===== config.mk =====
export PLATFORM = asap7
export DESIGN_NAME = tmp_readout
export DESIGN_NICKNAME = d
export VERILOG_FILES = /design/src/rtl/tmp_readout.sv
export SDC_FILE = /design/constraint.sdc
export NUM_CORES = 1
export LEC_CHECK = 0
export ABC_AREA = 1
export BUFFER_PORTS_ARGS = -buffer_cell BUFx2_ASAP7_75t_R
export CORE_MARGIN = 2
export CORE_UTILIZATION = 60
export CORNER = BC
export CTS_CLUSTER_DIAMETER = 30
export DETAILED_ROUTE_END_ITERATION = 10
export PLACE_DENSITY_LB_ADDON = 0.12
export SLEW_MARGIN = 20
export SYNTH_ARGS = -nofsm -noshare
export SYNTH_HDL_FRONTEND = slang
export SYNTH_SLANG_ARGS = --single-unit
export TNS_END_PERCENT = 5

===== constraint.sdc =====
# times in ps, capacitances in fF
create_clock -name clk -period 250 [get_ports clk]
set_input_delay 75 -clock clk [delete_from_list [all_inputs] [get_ports clk]]
set_output_delay 75 -clock clk [all_outputs]
set_load 3 [all_outputs]

===== src/rtl/tmp_readout.sv =====
// tmp_readout: receiving end of the temperature-sensor comparator bitstream.
//
// After a start pulse the first SETTLE comparator samples are discarded, then
// the ones over a 2^NBITS-sample window are counted. The count is presented as
// a code word through a valid/ready handshake.
//
// Optional build macro: TMP_READOUT_OFFSET_CAL_EN
//   When defined, the signed offset ofs is added to the ones count and the sum
//   is saturated to [0, 2^NBITS]. Otherwise ofs is ignored and code is the raw count.
//
// Ports:
//   clk          system clock, rising edge
//   reset_n      asynchronous active-low reset
//   start        one-cycle pulse, begins a conversion when idle
//   abort        level, returns to IDLE and discards the partial result
//   cont         continuous mode: the next window starts immediately at window end
//   smpl_vld     one-cycle strobe per comparator sample
//   smpl_bit     comparator decision, qualified by smpl_vld
//   ofs          signed offset (offset-calibration build only)
//   code         result, 0..2^NBITS
//   code_valid   result available
//   rd_ready     host accepts code when code_valid && rd_ready
//   busy         conversion in progress (SETTLE or ACCUM)
//   overrun      sticky, a completed result was dropped; cleared by start
//
// state     | meaning
// ----------+----------------------------------------------
// ST_IDLE   | waiting for start, samples ignored
// ST_SETTLE | discarding the leading settling samples
// ST_ACCUM  | counting ones over the conversion window

module tmp_readout #(
    parameter int NBITS  = 10,
    parameter int SETTLE = 4,
    parameter int OFS_W  = 8
) (
    input  logic                    clk,
    input  logic                    reset_n,
    input  logic                    start,
    input  logic                    abort,
    input  logic                    cont,
    input  logic                    smpl_vld,
    input  logic                    smpl_bit,
    input  logic signed [OFS_W-1:0] ofs,
    output logic        [NBITS:0]   code,
    output logic                    code_valid,
    input  logic                    rd_ready,
    output logic                    busy,
    output logic                    overrun
);

    localparam int CW = NBITS + 1;
    // Width holds SETTLE-1 (and stays at least one bit when SETTLE is 0).
    localparam int SW = $clog2(SETTLE + 2);
    localparam logic [CW-1:0] LAST = {1'b0, {NBITS{1'b1}}};
    localparam logic [CW-1:0] FULL = {1'b1, {NBITS{1'b0}}};
    localparam logic [SW-1:0] SETTLE_LOAD = SW'((SETTLE > 0) ? SETTLE - 1 : 0);

    typedef enum logic [1:0] {
        ST_IDLE,
        ST_SETTLE,
        ST_ACCUM
    } state_t;

    state_t        state;
    logic [SW-1:0] settle_cnt;
    logic [CW-1:0] smpl_cnt;
    logic [CW-1:0] ones_cnt;
    logic [CW-1:0] ones_next;
    logic [CW-1:0] result;
    logic          win_done;

    // The completing strobe's own bit is part of the final count.
    always_comb begin
        ones_next = ones_cnt + {{NBITS{1'b0}}, smpl_bit};
        win_done  = (state == ST_ACCUM) && smpl_vld && !abort && (smpl_cnt == LAST);
    end

`ifdef TMP_READOUT_OFFSET_CAL_EN
    // One guard bit above the wider operand plus a sign bit, so the sum never wraps.
    localparam int SUM_W = (((NBITS + 2) > (OFS_W + 1)) ? (NBITS + 2) : (OFS_W + 1)) + 1;
    localparam logic signed [SUM_W-1:0] FULL_S = SUM_W'(FULL);
    logic signed [SUM_W-1:0] sum;

    always_comb begin
        sum = signed'(SUM_W'(ones_next)) + SUM_W'(ofs);
        if (sum[SUM_W-1]) begin
            result = '0;
        end else if (sum > FULL_S) begin
            result = FULL;
        end else begin
            result = sum[CW-1:0];
        end
    end
`else
    logic unused_ofs;
    assign unused_ofs = ^ofs;
    assign result     = ones_next;
`endif

    always_ff @(posedge clk or negedge reset_n) begin
        if (!reset_n) begin
            state      <= ST_IDLE;
            settle_cnt <= '0;
            smpl_cnt   <= '0;
            ones_cnt   <= '0;
            code       <= '0;
            code_valid <= 1'b0;
            busy       <= 1'b0;
            overrun    <= 1'b0;
        end else begin
            // Output side: a transfer clears valid unless a new result lands now.
            if (code_valid && rd_ready) begin
                code_valid <= 1'b0;
            end
            if (win_done) begin
                if (code_valid && !rd_ready) begin
                    overrun <= 1'b1;
                end else begin
                    code       <= result;
                    code_valid <= 1'b1;
                end
            end

            if (abort) begin
                state    <= ST_IDLE;
                busy     <= 1'b0;
                smpl_cnt <= '0;
                ones_cnt <= '0;
            end else begin
                case (state)
                    ST_IDLE: begin
                        if (start) begin
                            overrun  <= 1'b0;
                            busy     <= 1'b1;
                            smpl_cnt <= '0;
                            ones_cnt <= '0;
                            if (SETTLE == 0) begin
                                state <= ST_ACCUM;
                            end else begin
                                state      <= ST_SETTLE;
                                settle_cnt <= SETTLE_LOAD;
                            end
                        end
                    end
                    ST_SETTLE: begin
                        if (smpl_vld) begin
                            if (settle_cnt == '0) begin
                                state <= ST_ACCUM;
                            end else begin
                                settle_cnt <= settle_cnt - SW'(1);
                            end
                        end
                    end
                    ST_ACCUM: begin
                        if (smpl_vld) begin
                            if (smpl_cnt == LAST) begin
                                smpl_cnt <= '0;
                                ones_cnt <= '0;
                                if (!cont) begin
                                    state <= ST_IDLE;
                                    busy  <= 1'b0;
                                end
                            end else begin
                                smpl_cnt <= smpl_cnt + CW'(1);
                                ones_cnt <= ones_next;
                            end
                        end
                    end
                    default: begin
                        state <= ST_IDLE;
                        busy  <= 1'b0;
                    end
                endcase
            end
        end
    end

endmodule


==> implementation parameters, run 1 <==
Parameter                              Value

Die
  Starting density of the core    62.8%
  Die outline area    147 um2
  Number of standard-cell rows in the floorplan    29
  Ports    30
  Area of the placeable core    63.0 um2
  Chip Height    12.1 um
  Die extent in x    12.1 um

STA
  Remaining max-slew budget at the tightest pin    57.5%
  RSZ-0062 raised after global routing    no
  Sum of negative setup slack    0 ps
  Worst slew pin tran    136 ps
  Fraction of the cycle the final worst path needs    88.0%
  FMAX    4550 MHz
  Final hold viol count    0
  Number of slew-limit violations in the final report    0
  Worst clock skew on the final layout    3.34 ps
  Worst path setup slack after routing    30.1 ps
  Setup violation total in the final timing report    0
  Post-layout minimum cycle time    220 ps

Synth
  Total of flip-flops plus latches after synthesis    41
  Sequential-to-total area share from yosys stat    39.3%
  Synthesis Warnings    1
  Mapped Avg Cell Area    0.136 um2
  Mapped cell area    39.6 um2
  Cells after Synth    290
  Unique masters post-synth    22

Clocking
  TritonCTS Buffers    5
  H-Tree Depth    2
  # clock sinks    41
  Root buffer cell    BUFx2_ASAP7_75t_R
  CTS-repair resized insts    0
  Clock latency on the worst-skew pair    39 ps
  Hold-fix buffers at CTS    0
  Buffer count from post-CTS setup fixing    0
  Clock tree from TritonCTS    built
  Number of buffers between clock root and the deepest sink    2
  Clock input transition at the sequential cells of the worst setup and hold paths    27 ps

Routing
  Number of DRC violations after detailed-routing iteration 0    21
  Number of nets still failing antenna checks after routing    0
  Routed M2 length    215 um
  Final wirelength    578 um
  Detail-routed via count per cell    5.79
  DRC Markers    0
  M3 routed wirelength    298 um
  Post-detailed-route wirelength per cell    1.38 um
  Detailed-routed wire length on M4    46 um
  1st-pass router iterations    4
  Vias post-DR    2422

Pwr
  Sequential cell fraction of total power    36.2%
  Max rail drop VDD    4.10 mV
  Final total power    0.523 mW
  Net switching component of the power    0.220 mW
  Pleak    21.9 nW
  Combinational fraction of design power    32.0%
  PD cells    11500 nW/um2
  Net switching share of the total power    42.1%
  Total internal power    0.303 mW
  Share of power burned in the clock network    31.8%

Finish
  Area added between synthesis and finish    14.8%
  Number of nets in the finished design    375
  Antenna cells    0
  Layout cell share with drive strength beyond 1    20.0%
  Count of non-filler cells in the finished layout    418
  Final std cell area, no fill    45.4 um2

Outcome
  Result of the run    completed

Critical path
  Data required time at the worst endpoint    277 ps
  Type of origin of the critical path    flip-flop
  Arrival @ worst endpoint    247 ps
  Peak fanout along the critical path    11
  Sort of element at the end of the critical path    flip-flop
  Startpoint-to-endpoint class of the critical path    flip-flop to flip-flop

GRT
  Final global-route overflow total    0
  Total global-route track usage    5.22%
  Global-route wire length before repair    1060 um
  Via count of the first global-routing pass    2412
  Largest net degree at the start of global routing    42

Placed design
  Post-placement setup slack    14.2 ps
  Post-DP HPWL    465 um
  Placed standard-cell area    44.5 um2
  Placed Instances    410
  Weighted congestion at the end of routability-driven global placement    0.573
  Number of port buffers    21

Job
  Number of max-cap violations    0

Min path
  Type of the worst min-delay path    flip-flop to flip-flop
==> synthesized netlist by cell type (all sizes together) <==
| library cell | instances | area (um2) |
|---|---|---|
| OAI21 | 62 | 7.23 |
| INV | 61 | 2.68 |
| NAND2 | 44 | 4.67 |
| DFFASRHQN | 41 | 15.5 |
| NOR2 | 29 | 2.71 |
| NAND3 | 11 | 1.76 |
| XOR2 | 11 | 1.76 |
| AOI21 | 7 | 0.816 |
| BUF | 7 | 0.729 |
| AO21 | 5 | 0.437 |
| AND2 | 3 | 0.262 |
| AND3 | 2 | 0.175 |
| AND4 | 2 | 0.204 |
| OA21 | 2 | 0.204 |
| NOR3 | 1 | 0.160 |
| TIEHI | 1 | 0.0437 |
| XNOR2 | 1 | 0.160 |
==> kinds of logic (layout without fill, tap and decap cells) <==
family | Yosys count | in the layout | share of synthesized area [%]
compound gates | 76 | 76 | 22.0
other cells | 1 | 41 | 0.111
xor+xnor | 12 | 12 | 4.87
simple gates | 92 | 92 | 25.1
buf+inv | 68 | 98 | 8.63
flops | 41 | 41 | 39.3
==> path summary, 6_finish.rpt <==
path / slack, ps / cells past startpoint / end / start
min: 36 / 1 / smpl_cnt[10] / smpl_cnt[10]
max: 30 / 8 / code[4] / smpl_cnt[0]
max reg2reg: 30 / 8 / code[4] / smpl_cnt[0]
min in group asynchronous: 52 / 1 / code[4] / reset_n
max in group asynchronous: 165 / 1 / state[1] / reset_n
min reg2reg: 36 / 1 / smpl_cnt[10] / smpl_cnt[10]
==> registers in the layout, summed over array words and instances, names as in the netlist <==
signal      count
state           2
overrun         1
smpl_cnt       11
code           11
busy            1
ones_cnt       11
settle_cnt      3
code_valid      1
==> routing by layer <==
| layer | part of all wire, % | GRT usage (%) |
|---|---|---|
| M3 | 52 | 11.3 |
| M6 | 0 | 0 |
| M2 | 37 | 10.8 |
| M5 | 2.9 | 1.43 |
| M7 | 0 | 0 |
| M4 | 8.0 | 1.64 |
==> final cells by class <==
cell class,instances,area [um2]
well taps,58,1.69
inverters,61,2.68
repair buffers,29,2.23
tie cells,41,1.79
clock buffers,8,0.904
fillers,341,17.6
flip-flops and latches,41,15.5
multi-input cells,180,20.6
==> critical path: stages (launching register included) <==
cell and delay (ps):
DFFASRHQNx1_ASAP7_75t_R 59, NOR2x2_ASAP7_75t_R 20, NAND2x2_ASAP7_75t_R 21, NOR2x2_ASAP7_75t_R 21
NAND2x2_ASAP7_75t_R 13, NOR2x2_ASAP7_75t_R 11, NAND2x2_ASAP7_75t_R 33, NAND2x1_ASAP7_75t_R 12
NAND2x1_ASAP7_75t_R 12
==> power by group through the flow <==
stage / Combinational (mW) / Sequential [mW] / Clock (mW)
finish: 0.167 / 0.190 / 0.166
global route: 0.176 / 0.191 / 0.178
CTS: 0.168 / 0.190 / 0.169
detailed placement: 0.168 / 0.195 / 0
global placement: 0.166 / 0.194 / 0
floorplan: 0.141 / 0.192 / 0
==> layout by cell type (no fill, tap or decap), drive strengths merged <==
| cell | instances |
|---|---|
| OAI21 | 62 |
| INV | 61 |
| NAND2 | 44 |
| DFFASRHQN | 41 |
| TIEHI | 41 |
| BUF | 37 |
| NOR2 | 29 |
| NAND3 | 11 |
| XOR2 | 11 |
| AOI21 | 7 |
| AO21 | 5 |
| AND2 | 3 |
| AND4 | 2 |
| OA21 | 2 |
| AND3 | 2 |
| NOR3 | 1 |
| XNOR2 | 1 |
==> stage by stage <==
stage / hold slack, ps / utilization [%]
3_5_place_dp: 36.3 / 70.6
6_report: 36.3 / 72.1
2_1_floorplan: 34.5 / -
4_1_cts: 36.5 / 72.1
3_3_place_gp: 36.3 / 70.6
5_1_grt: 37.7 / 72.1
No activity file was read; power rests on OpenSTA's default activity.
==> run 2: changes to the inputs <==
==> constraint.sdc (replaced) <==
# times in ps, capacitances in fF
create_clock -name clk -period 250 [get_ports clk]
set_input_delay 12.5 -clock clk [delete_from_list [all_inputs] [get_ports clk]]
set_output_delay 12.5 -clock clk [all_outputs]
set_load 3 [all_outputs]
==> run 2 against run 1 <==
Compared with the run above:
- routed wire length rose by 1.2%
- final cell count fell by 0.48%
- worst setup slack improved by 0.19 ps
- sequential cell count did not move
- global-route usage barely moved
- sequential share of layout area rose by 0.27 points
- sequential power barely moved
- critical path depth did not move
- first-iteration DRC count rose by 86%
- utilization fell by 0.56 points
- critical endpoint unchanged
- largest cell class unchanged
- highest routed layer unchanged
==> implementation parameters, run 2 (synthesis results as in run 1) <==
Parameter                              Value

Pwr
  Pleak    21.5 nW (-1.7%)
  Max rail drop VDD    4.37 mV (+6.7%)
  PD cells    10800 nW/um2 (-6.0%)

STA
  Number of slew-limit violations in the final report    0 (unchanged)
  Post-layout minimum cycle time    220 ps (-0.195 ps)
  Setup violation total in the final timing report    0 (unchanged)
  Worst clock skew on the final layout    3.27 ps (-0.0631 ps)
  Fraction of the cycle the final worst path needs    87.9% (about the same)
  Final hold viol count    0 (unchanged)
  Worst path setup slack after routing    30.3 ps (+0.195 ps)
  Remaining max-slew budget at the tightest pin    59.3% (+1.7 points)
  Worst slew pin tran    130 ps (-5.58 ps)
  FMAX    4550 MHz (about the same)
  RSZ-0062 raised after global routing    no
  Sum of negative setup slack    0 ps (unchanged)
  Final hold slack    3.17 ps (-33.1 ps)

Critical path
  R2r setup slk    30 ps (about the same)
  CP cell instances    NOR2x2 > NAND2x2 > NOR2x2 > NAND2x2 > NOR2x2 > NAND2x2 > NAND2x1 > NAND2x1
  Slowest-stage cell, CP    DFFASRHQNx1_ASAP7_75t_R
  Largest stage delay on the critical path    59 ps (about the same)
  Worst Path Buf+Inv    0 (unchanged)
  Peak fanout along the critical path    11 (unchanged)
  Startpoint-to-endpoint class of the critical path    flip-flop to flip-flop
  Type of origin of the critical path    flip-flop
  Data required time at the worst endpoint    277 ps (about the same)
  R2r startpoint    smpl_cnt[0]
  Sort of element at the end of the critical path    flip-flop
  Worst-case reg-to-reg path depth    8 (unchanged)
  Family with the most delay on the worst path    simple AND/OR/NAND/NOR gates
  End of the worst register-to-register path    code[4]
  Arrival @ worst endpoint    247 ps (about the same)

Routing
  Final wirelength    585 um (+1.2%)
  DRC Markers    0 (unchanged)
  Post-detailed-route wirelength per cell    1.41 um (+1.7%)
  Detail-routed via count per cell    5.84 (+0.77%)
  Number of DRC violations after detailed-routing iteration 0    39 (+86%)
  Number of nets still failing antenna checks after routing    0 (unchanged)
  1st-pass router iterations    2 (-2)
  Vias post-DR    2429 (+0.29%)

GRT
  Final global-route overflow total    0 (unchanged)
  Largest net degree at the start of global routing    42 (unchanged)
  Via count of the first global-routing pass    2365 (-1.9%)
  Global-route wire length before repair    1040 um (-1.5%)
  Total global-route track usage    5.24% (+0.022 points)

Die
  Chip Height    12.1 um (unchanged)
  Starting density of the core    62.8% (unchanged)
  Number of standard-cell rows in the floorplan    29 (unchanged)
  Die outline area    147 um2 (unchanged)
  Die extent in x    12.1 um (unchanged)
  Ports    30 (unchanged)
  Area of the placeable core    63.0 um2 (unchanged)

Finish
  Largest registers in the final layout    code: 11 flops, ones_cnt: 11 flops, smpl_cnt: 11 flops
  Layout cell share with drive strength beyond 1    19.6% (-0.45 points)
  Antenna cells    0 (unchanged)
  Area added between synthesis and finish    13.9%
  Number of nets in the finished design    374 (-0.27%)
  Fillers    371 (+8.8%)
  Most common cell after layout, fill and taps aside    OAI21x1_ASAP7_75t_R
  Highest-count cells in the layout ignoring fill and taps    OAI21x1_ASAP7_75t_R (62), INVx1_ASAP7_75t_R (60), DFFASRHQNx1_ASAP7_75t_R (41), TIEHIx1_ASAP7_75t_R (41), NAND2x1_ASAP7_75t_R (30)
  Final std cell area, no fill    45.1 um2 (-0.77%)

Clocking
  Clock tree from TritonCTS    built
  Hold-fix buffers at CTS    2 (+2)
  Root buffer cell    BUFx2_ASAP7_75t_R
  Clock input transition at the sequential cells of the worst setup and hold paths    26 ps (about the same)
  TritonCTS Buffers    5 (unchanged)
  Clock latency on the worst-skew pair    39 ps (about the same)
  # clock sinks    41 (unchanged)
  Buffer count from post-CTS setup fixing    0 (unchanged)
  H-Tree Depth    2 (unchanged)
  CTS-repair resized insts    0 (unchanged)
  Number of buffers between clock root and the deepest sink    2 (unchanged)

Outcome
  Result of the run    completed

Placed design
  Post-placement setup slack    33.6 ps (+19.5 ps)
  Placed standard-cell area    44.2 um2 (-0.59%)
  Post-DP HPWL    460 um (-1.0%)
  Weighted congestion at the end of routability-driven global placement    0.577 (+0.72%)
  Number of port buffers    21 (unchanged)

Min path
  Type of the worst min-delay path    input port to flip-flop
  Startpoint of the tightest hold check path    start
  Hold EP    busy
  Hold-critical path depth    4 (+3)

Job
  Number of max-cap violations    0 (unchanged)
## run 2: changes by cell type in the layout (fill, tap and decap cells not counted)
cell | before | now
BUFx3_ASAP7_75t_R | 8 | 5
BUFx12_ASAP7_75t_R | 2 | 1
BUFx2_ASAP7_75t_R | 27 | 28
INVx3_ASAP7_75t_R | 0 | 1
## run 2: how the worst max path moves through the flow
stage,depth (start not counted),to,from
2_1_floorplan,9,code[0],smpl_cnt[0]
3_3_place_gp,8,code[4],smpl_cnt[0]
3_5_place_dp,8,code[4],smpl_cnt[0]
4_1_cts,8,code[4],smpl_cnt[0]
5_1_grt,8,code[4],smpl_cnt[0]
6_report,8,code[4],smpl_cnt[0]
## run 2: final cells by class
class | instances | area (um2) | share of cell area, %
clock buffer | 6 | 0.598 | 1.33
clock inverter | 1 | 0.0729 | 0.162
inverter | 61 | 2.68 | 5.95
multi-input combinational | 180 | 20.6 | 45.6
sequential | 41 | 15.5 | 34.5
tap | 58 | 1.69 | 3.75
tie | 41 | 1.79 | 3.98
timing repair buffer | 28 | 2.11 | 4.69
## run 2: where the power goes
part,internal [mW],switching (mW)
sequential,0.167,0.0221
clock,0.0565,0.0804
combinational,0.0448,0.117
total,0.269,0.219
## run 2: metrics by stage
step           utilization (%)  power (mW)  cells
2_1_floorplan                -       0.333    330
3_3_place_gp              70.2       0.354    407
3_5_place_dp              70.2       0.355    407
4_1_cts                   71.5       0.490    416
5_1_grt                   71.5       0.508    416
6_report                  71.5       0.488    416
## run 2: worst reg2reg max path, stage by stage (launching register included)
cell and delay [ps]:
DFFASRHQNx1_ASAP7_75t_R 59, NOR2x2_ASAP7_75t_R 20, NAND2x2_ASAP7_75t_R 21, NOR2x2_ASAP7_75t_R 22, NAND2x2_ASAP7_75t_R 14, NOR2x2_ASAP7_75t_R 11
NAND2x2_ASAP7_75t_R 33, NAND2x1_ASAP7_75t_R 15, NAND2x1_ASAP7_75t_R 12
## run 2: metal layers
layer / wire length (um) / vias up / GRT usage, %
M1: - / 988 / -
M3: 304 / 93 / 11.2
M2: 220 / 1333 / 10.9
M7: 0 / - / 0
M4: 42 / 15 / 1.69
M6: 0 / 0 / 0
M5: 17 / 0 / 1.52
==> run 3: changes to the inputs <==
Settings changed: CORE_ASPECT_RATIO set to 0.8.
==> run 3 against run 2 <==
Compared with the run above:
- count of clock-buffer cells in the layout increased by 2
- via count up 4.0%
- worst setup slack improved by 0.41 ps
- critical endpoint is now smpl_cnt[4]
- total power increased by 7.0%
- die area grew 0.27%
- fmax up 0.19%
- critical path depth shrank 1
- first-iteration DRC count is 15% higher
- final cell count is 1.2% lower
- clock power grew 25%
==> implementation parameters, run 3 (synthesis results as in run 1) <==
Parameter                              Value

Outcome
  Result of the run    completed

Placed design
  Post-placement setup slack    34.4 ps (+0.726 ps)
  Weighted congestion at the end of routability-driven global placement    0.532 (-7.7%)
  Placed Instances    400 (-1.7%)
  Number of port buffers    21 (unchanged)
  Post-DP HPWL    477 um (+3.6%)
  Placed standard-cell area    44.0 um2 (-0.59%)

STA
  FMAX    4560 MHz (+0.19%)
  Remaining max-slew budget at the tightest pin    58.9% (-0.39 points)
  Sum of negative setup slack    0 ps (unchanged)
  Worst slew pin tran    132 ps (+1.25 ps)
  Final hold viol count    0 (unchanged)
  Post-layout minimum cycle time    219 ps (-0.407 ps)
  Setup violation total in the final timing report    0 (unchanged)
  Worst clock skew on the final layout    4.13 ps (+0.856 ps)
  Number of slew-limit violations in the final report    0 (unchanged)
  Final hold slack    4.41 ps (+1.25 ps)
  Worst path setup slack after routing    30.7 ps (+0.407 ps)
  RSZ-0062 raised after global routing    no
  Fraction of the cycle the final worst path needs    87.7% (-0.16 points)

Routing
  Detail-routed via count per cell    6.15 (+5.3%)
  1st-pass router iterations    2 (unchanged)
  Post-detailed-route wirelength per cell    1.51 um (+7.1%)
  Number of nets still failing antenna checks after routing    0 (unchanged)
  Final wirelength    619 um (+5.8%)
  Number of DRC violations after detailed-routing iteration 0    45 (+15%)
  DRC Markers    0 (unchanged)
  Vias post-DR    2527 (+4.0%)

Finish
  Final std cell area, no fill    45.1 um2 (+0.19%)
  Fillers    354 (-4.6%)
  Area occupied by multi-input gates    20.6 um2 (unchanged)
  Post-layout util    71.3% (-0.21 points)
  Area added between synthesis and finish    14.1%
  Antenna cells    0 (unchanged)
  Number of nets in the finished design    374 (unchanged)
  Most common cell after layout, fill and taps aside    OAI21x1_ASAP7_75t_R
  Layout cell share with drive strength beyond 1    19.8% (+0.22 points)
  Highest-count cells in the layout ignoring fill and taps    OAI21x1_ASAP7_75t_R (62), INVx1_ASAP7_75t_R (60), DFFASRHQNx1_ASAP7_75t_R (41), TIEHIx1_ASAP7_75t_R (41), NAND2x1_ASAP7_75t_R (30)
  Storage element area    15.5 um2 (unchanged)
  Largest registers in the final layout    code: 11 flops, ones_cnt: 11 flops, smpl_cnt: 11 flops
  Count of non-filler cells in the finished layout    411 (-1.2%)

Pwr
  Max rail drop VDD    4.73 mV (+8.2%)
  PD cells    11600 nW/um2 (+6.8%)
  Pleak    21.7 nW (+0.99%)
  Final total power    0.522 mW (+7.0%)

Critical path
  Type of origin of the critical path    flip-flop
  CP cell instances    NOR2x2 > NAND2x2 > NOR2x2 > AOI21x1 > BUFx3 > NAND2x1 > OAI21x1
  Arrival @ worst endpoint    246 ps (about the same)
  Data required time at the worst endpoint    276 ps (about the same)
  R2r setup slk    31 ps (about the same)
  Cell mode on critical path    NOR2x2_ASAP7_75t_R
  Largest stage delay on the critical path    59 ps (about the same)
  Family with the most delay on the worst path    simple AND/OR/NAND/NOR gates
  Slowest-stage cell, CP    DFFASRHQNx1_ASAP7_75t_R
  R2r startpoint    smpl_cnt[0]
  Worst Path Buf+Inv    1 (+1)
  Peak fanout along the critical path    9 (-2)
  Startpoint-to-endpoint class of the critical path    flip-flop to flip-flop
  Sort of element at the end of the critical path    flip-flop
  Startpoint of the most critical setup path    smpl_cnt[0]

GRT
  Largest net degree at the start of global routing    42 (unchanged)
  Final global-route overflow total    0 (unchanged)
  Via count of the first global-routing pass    2332 (-1.4%)
  Total global-route track usage    5.49% (+0.25 points)
  Global-route wire length before repair    1060 um (+1.2%)

Die
  Starting density of the core    62.5% (-0.30 points)
  Die outline area    147 um2 (+0.27%)
  Chip Height    11.3 um (-7.1%)
  Number of standard-cell rows in the floorplan    26 (-10%)
  Area of the placeable core    63.3 um2 (+0.49%)
  Die extent in x    13.1 um (+7.9%)
  Ports    30 (unchanged)

Clocking
  Clock input transition at the sequential cells of the worst setup and hold paths    28 ps (about the same)
  TritonCTS Buffers    5 (unchanged)
  H-Tree Depth    2 (unchanged)
  Clock tree from TritonCTS    built
  Buffer count from post-CTS setup fixing    0 (unchanged)
  Number of buffers between clock root and the deepest sink    2 (unchanged)
  Root buffer cell    BUFx2_ASAP7_75t_R
  # clock sinks    41 (unchanged)
  Clock latency on the worst-skew pair    40 ps (about the same)

Min path
  Type of the worst min-delay path    input port to async pin

Job
  Number of max-cap violations    0 (unchanged)
[run 3: power breakdown]
group          internal [mW]  leakage, nW  switching [mW]  total, mW
combinational         0.0436         16.8           0.118      0.162
clock                 0.0901        0.750          0.0806      0.171
sequential             0.167         4.15          0.0222      0.190
total                  0.301         21.7           0.221      0.522
[run 3: layer usage]
layer,track usage (%),routed length (um),up-vias,share of wire [%]
M1,-,-,989,-
M2,13.6,260,1383,42
M3,9.83,276,140,45
M4,2.06,68,15,11
M5,1.39,13,0,2.1
M6,0,0,0,0
M7,0,0,-,0
[run 3: worst register-to-register path, stage by stage (launching register included)]
cell,delay (ps)
DFFASRHQNx1_ASAP7_75t_R,59
NOR2x2_ASAP7_75t_R,20
NAND2x2_ASAP7_75t_R,21
NOR2x2_ASAP7_75t_R,22
AOI21x1_ASAP7_75t_R,31
BUFx3_ASAP7_75t_R,30
NAND2x1_ASAP7_75t_R,14
OAI21x1_ASAP7_75t_R,10
[run 3: worst paths after layout]
kind / cells past startpoint / to
max in group asynchronous: 2 / ones_cnt[1]
max reg2reg: 7 / smpl_cnt[4]
min reg2reg: 1 / settle_cnt[2]
max: 7 / smpl_cnt[4]
min: 2 / smpl_cnt[7]
min in group clk: 5 / state[1]
[run 3: layout make-up]
cell class                 count  share of cell area, %
multi-input combinational    180                   45.5
sequential                    41                   34.4
inverter                      61                   5.94
timing repair buffer          28                   4.65
tie                           41                   3.97
tap                           52                   3.36
clock buffer                   8                   2.10
[run 3: what timing repair did]
item,CTS,global route
hold endpoints to repair,42,1
hold buffers,2,1
gates resized for setup,0,0
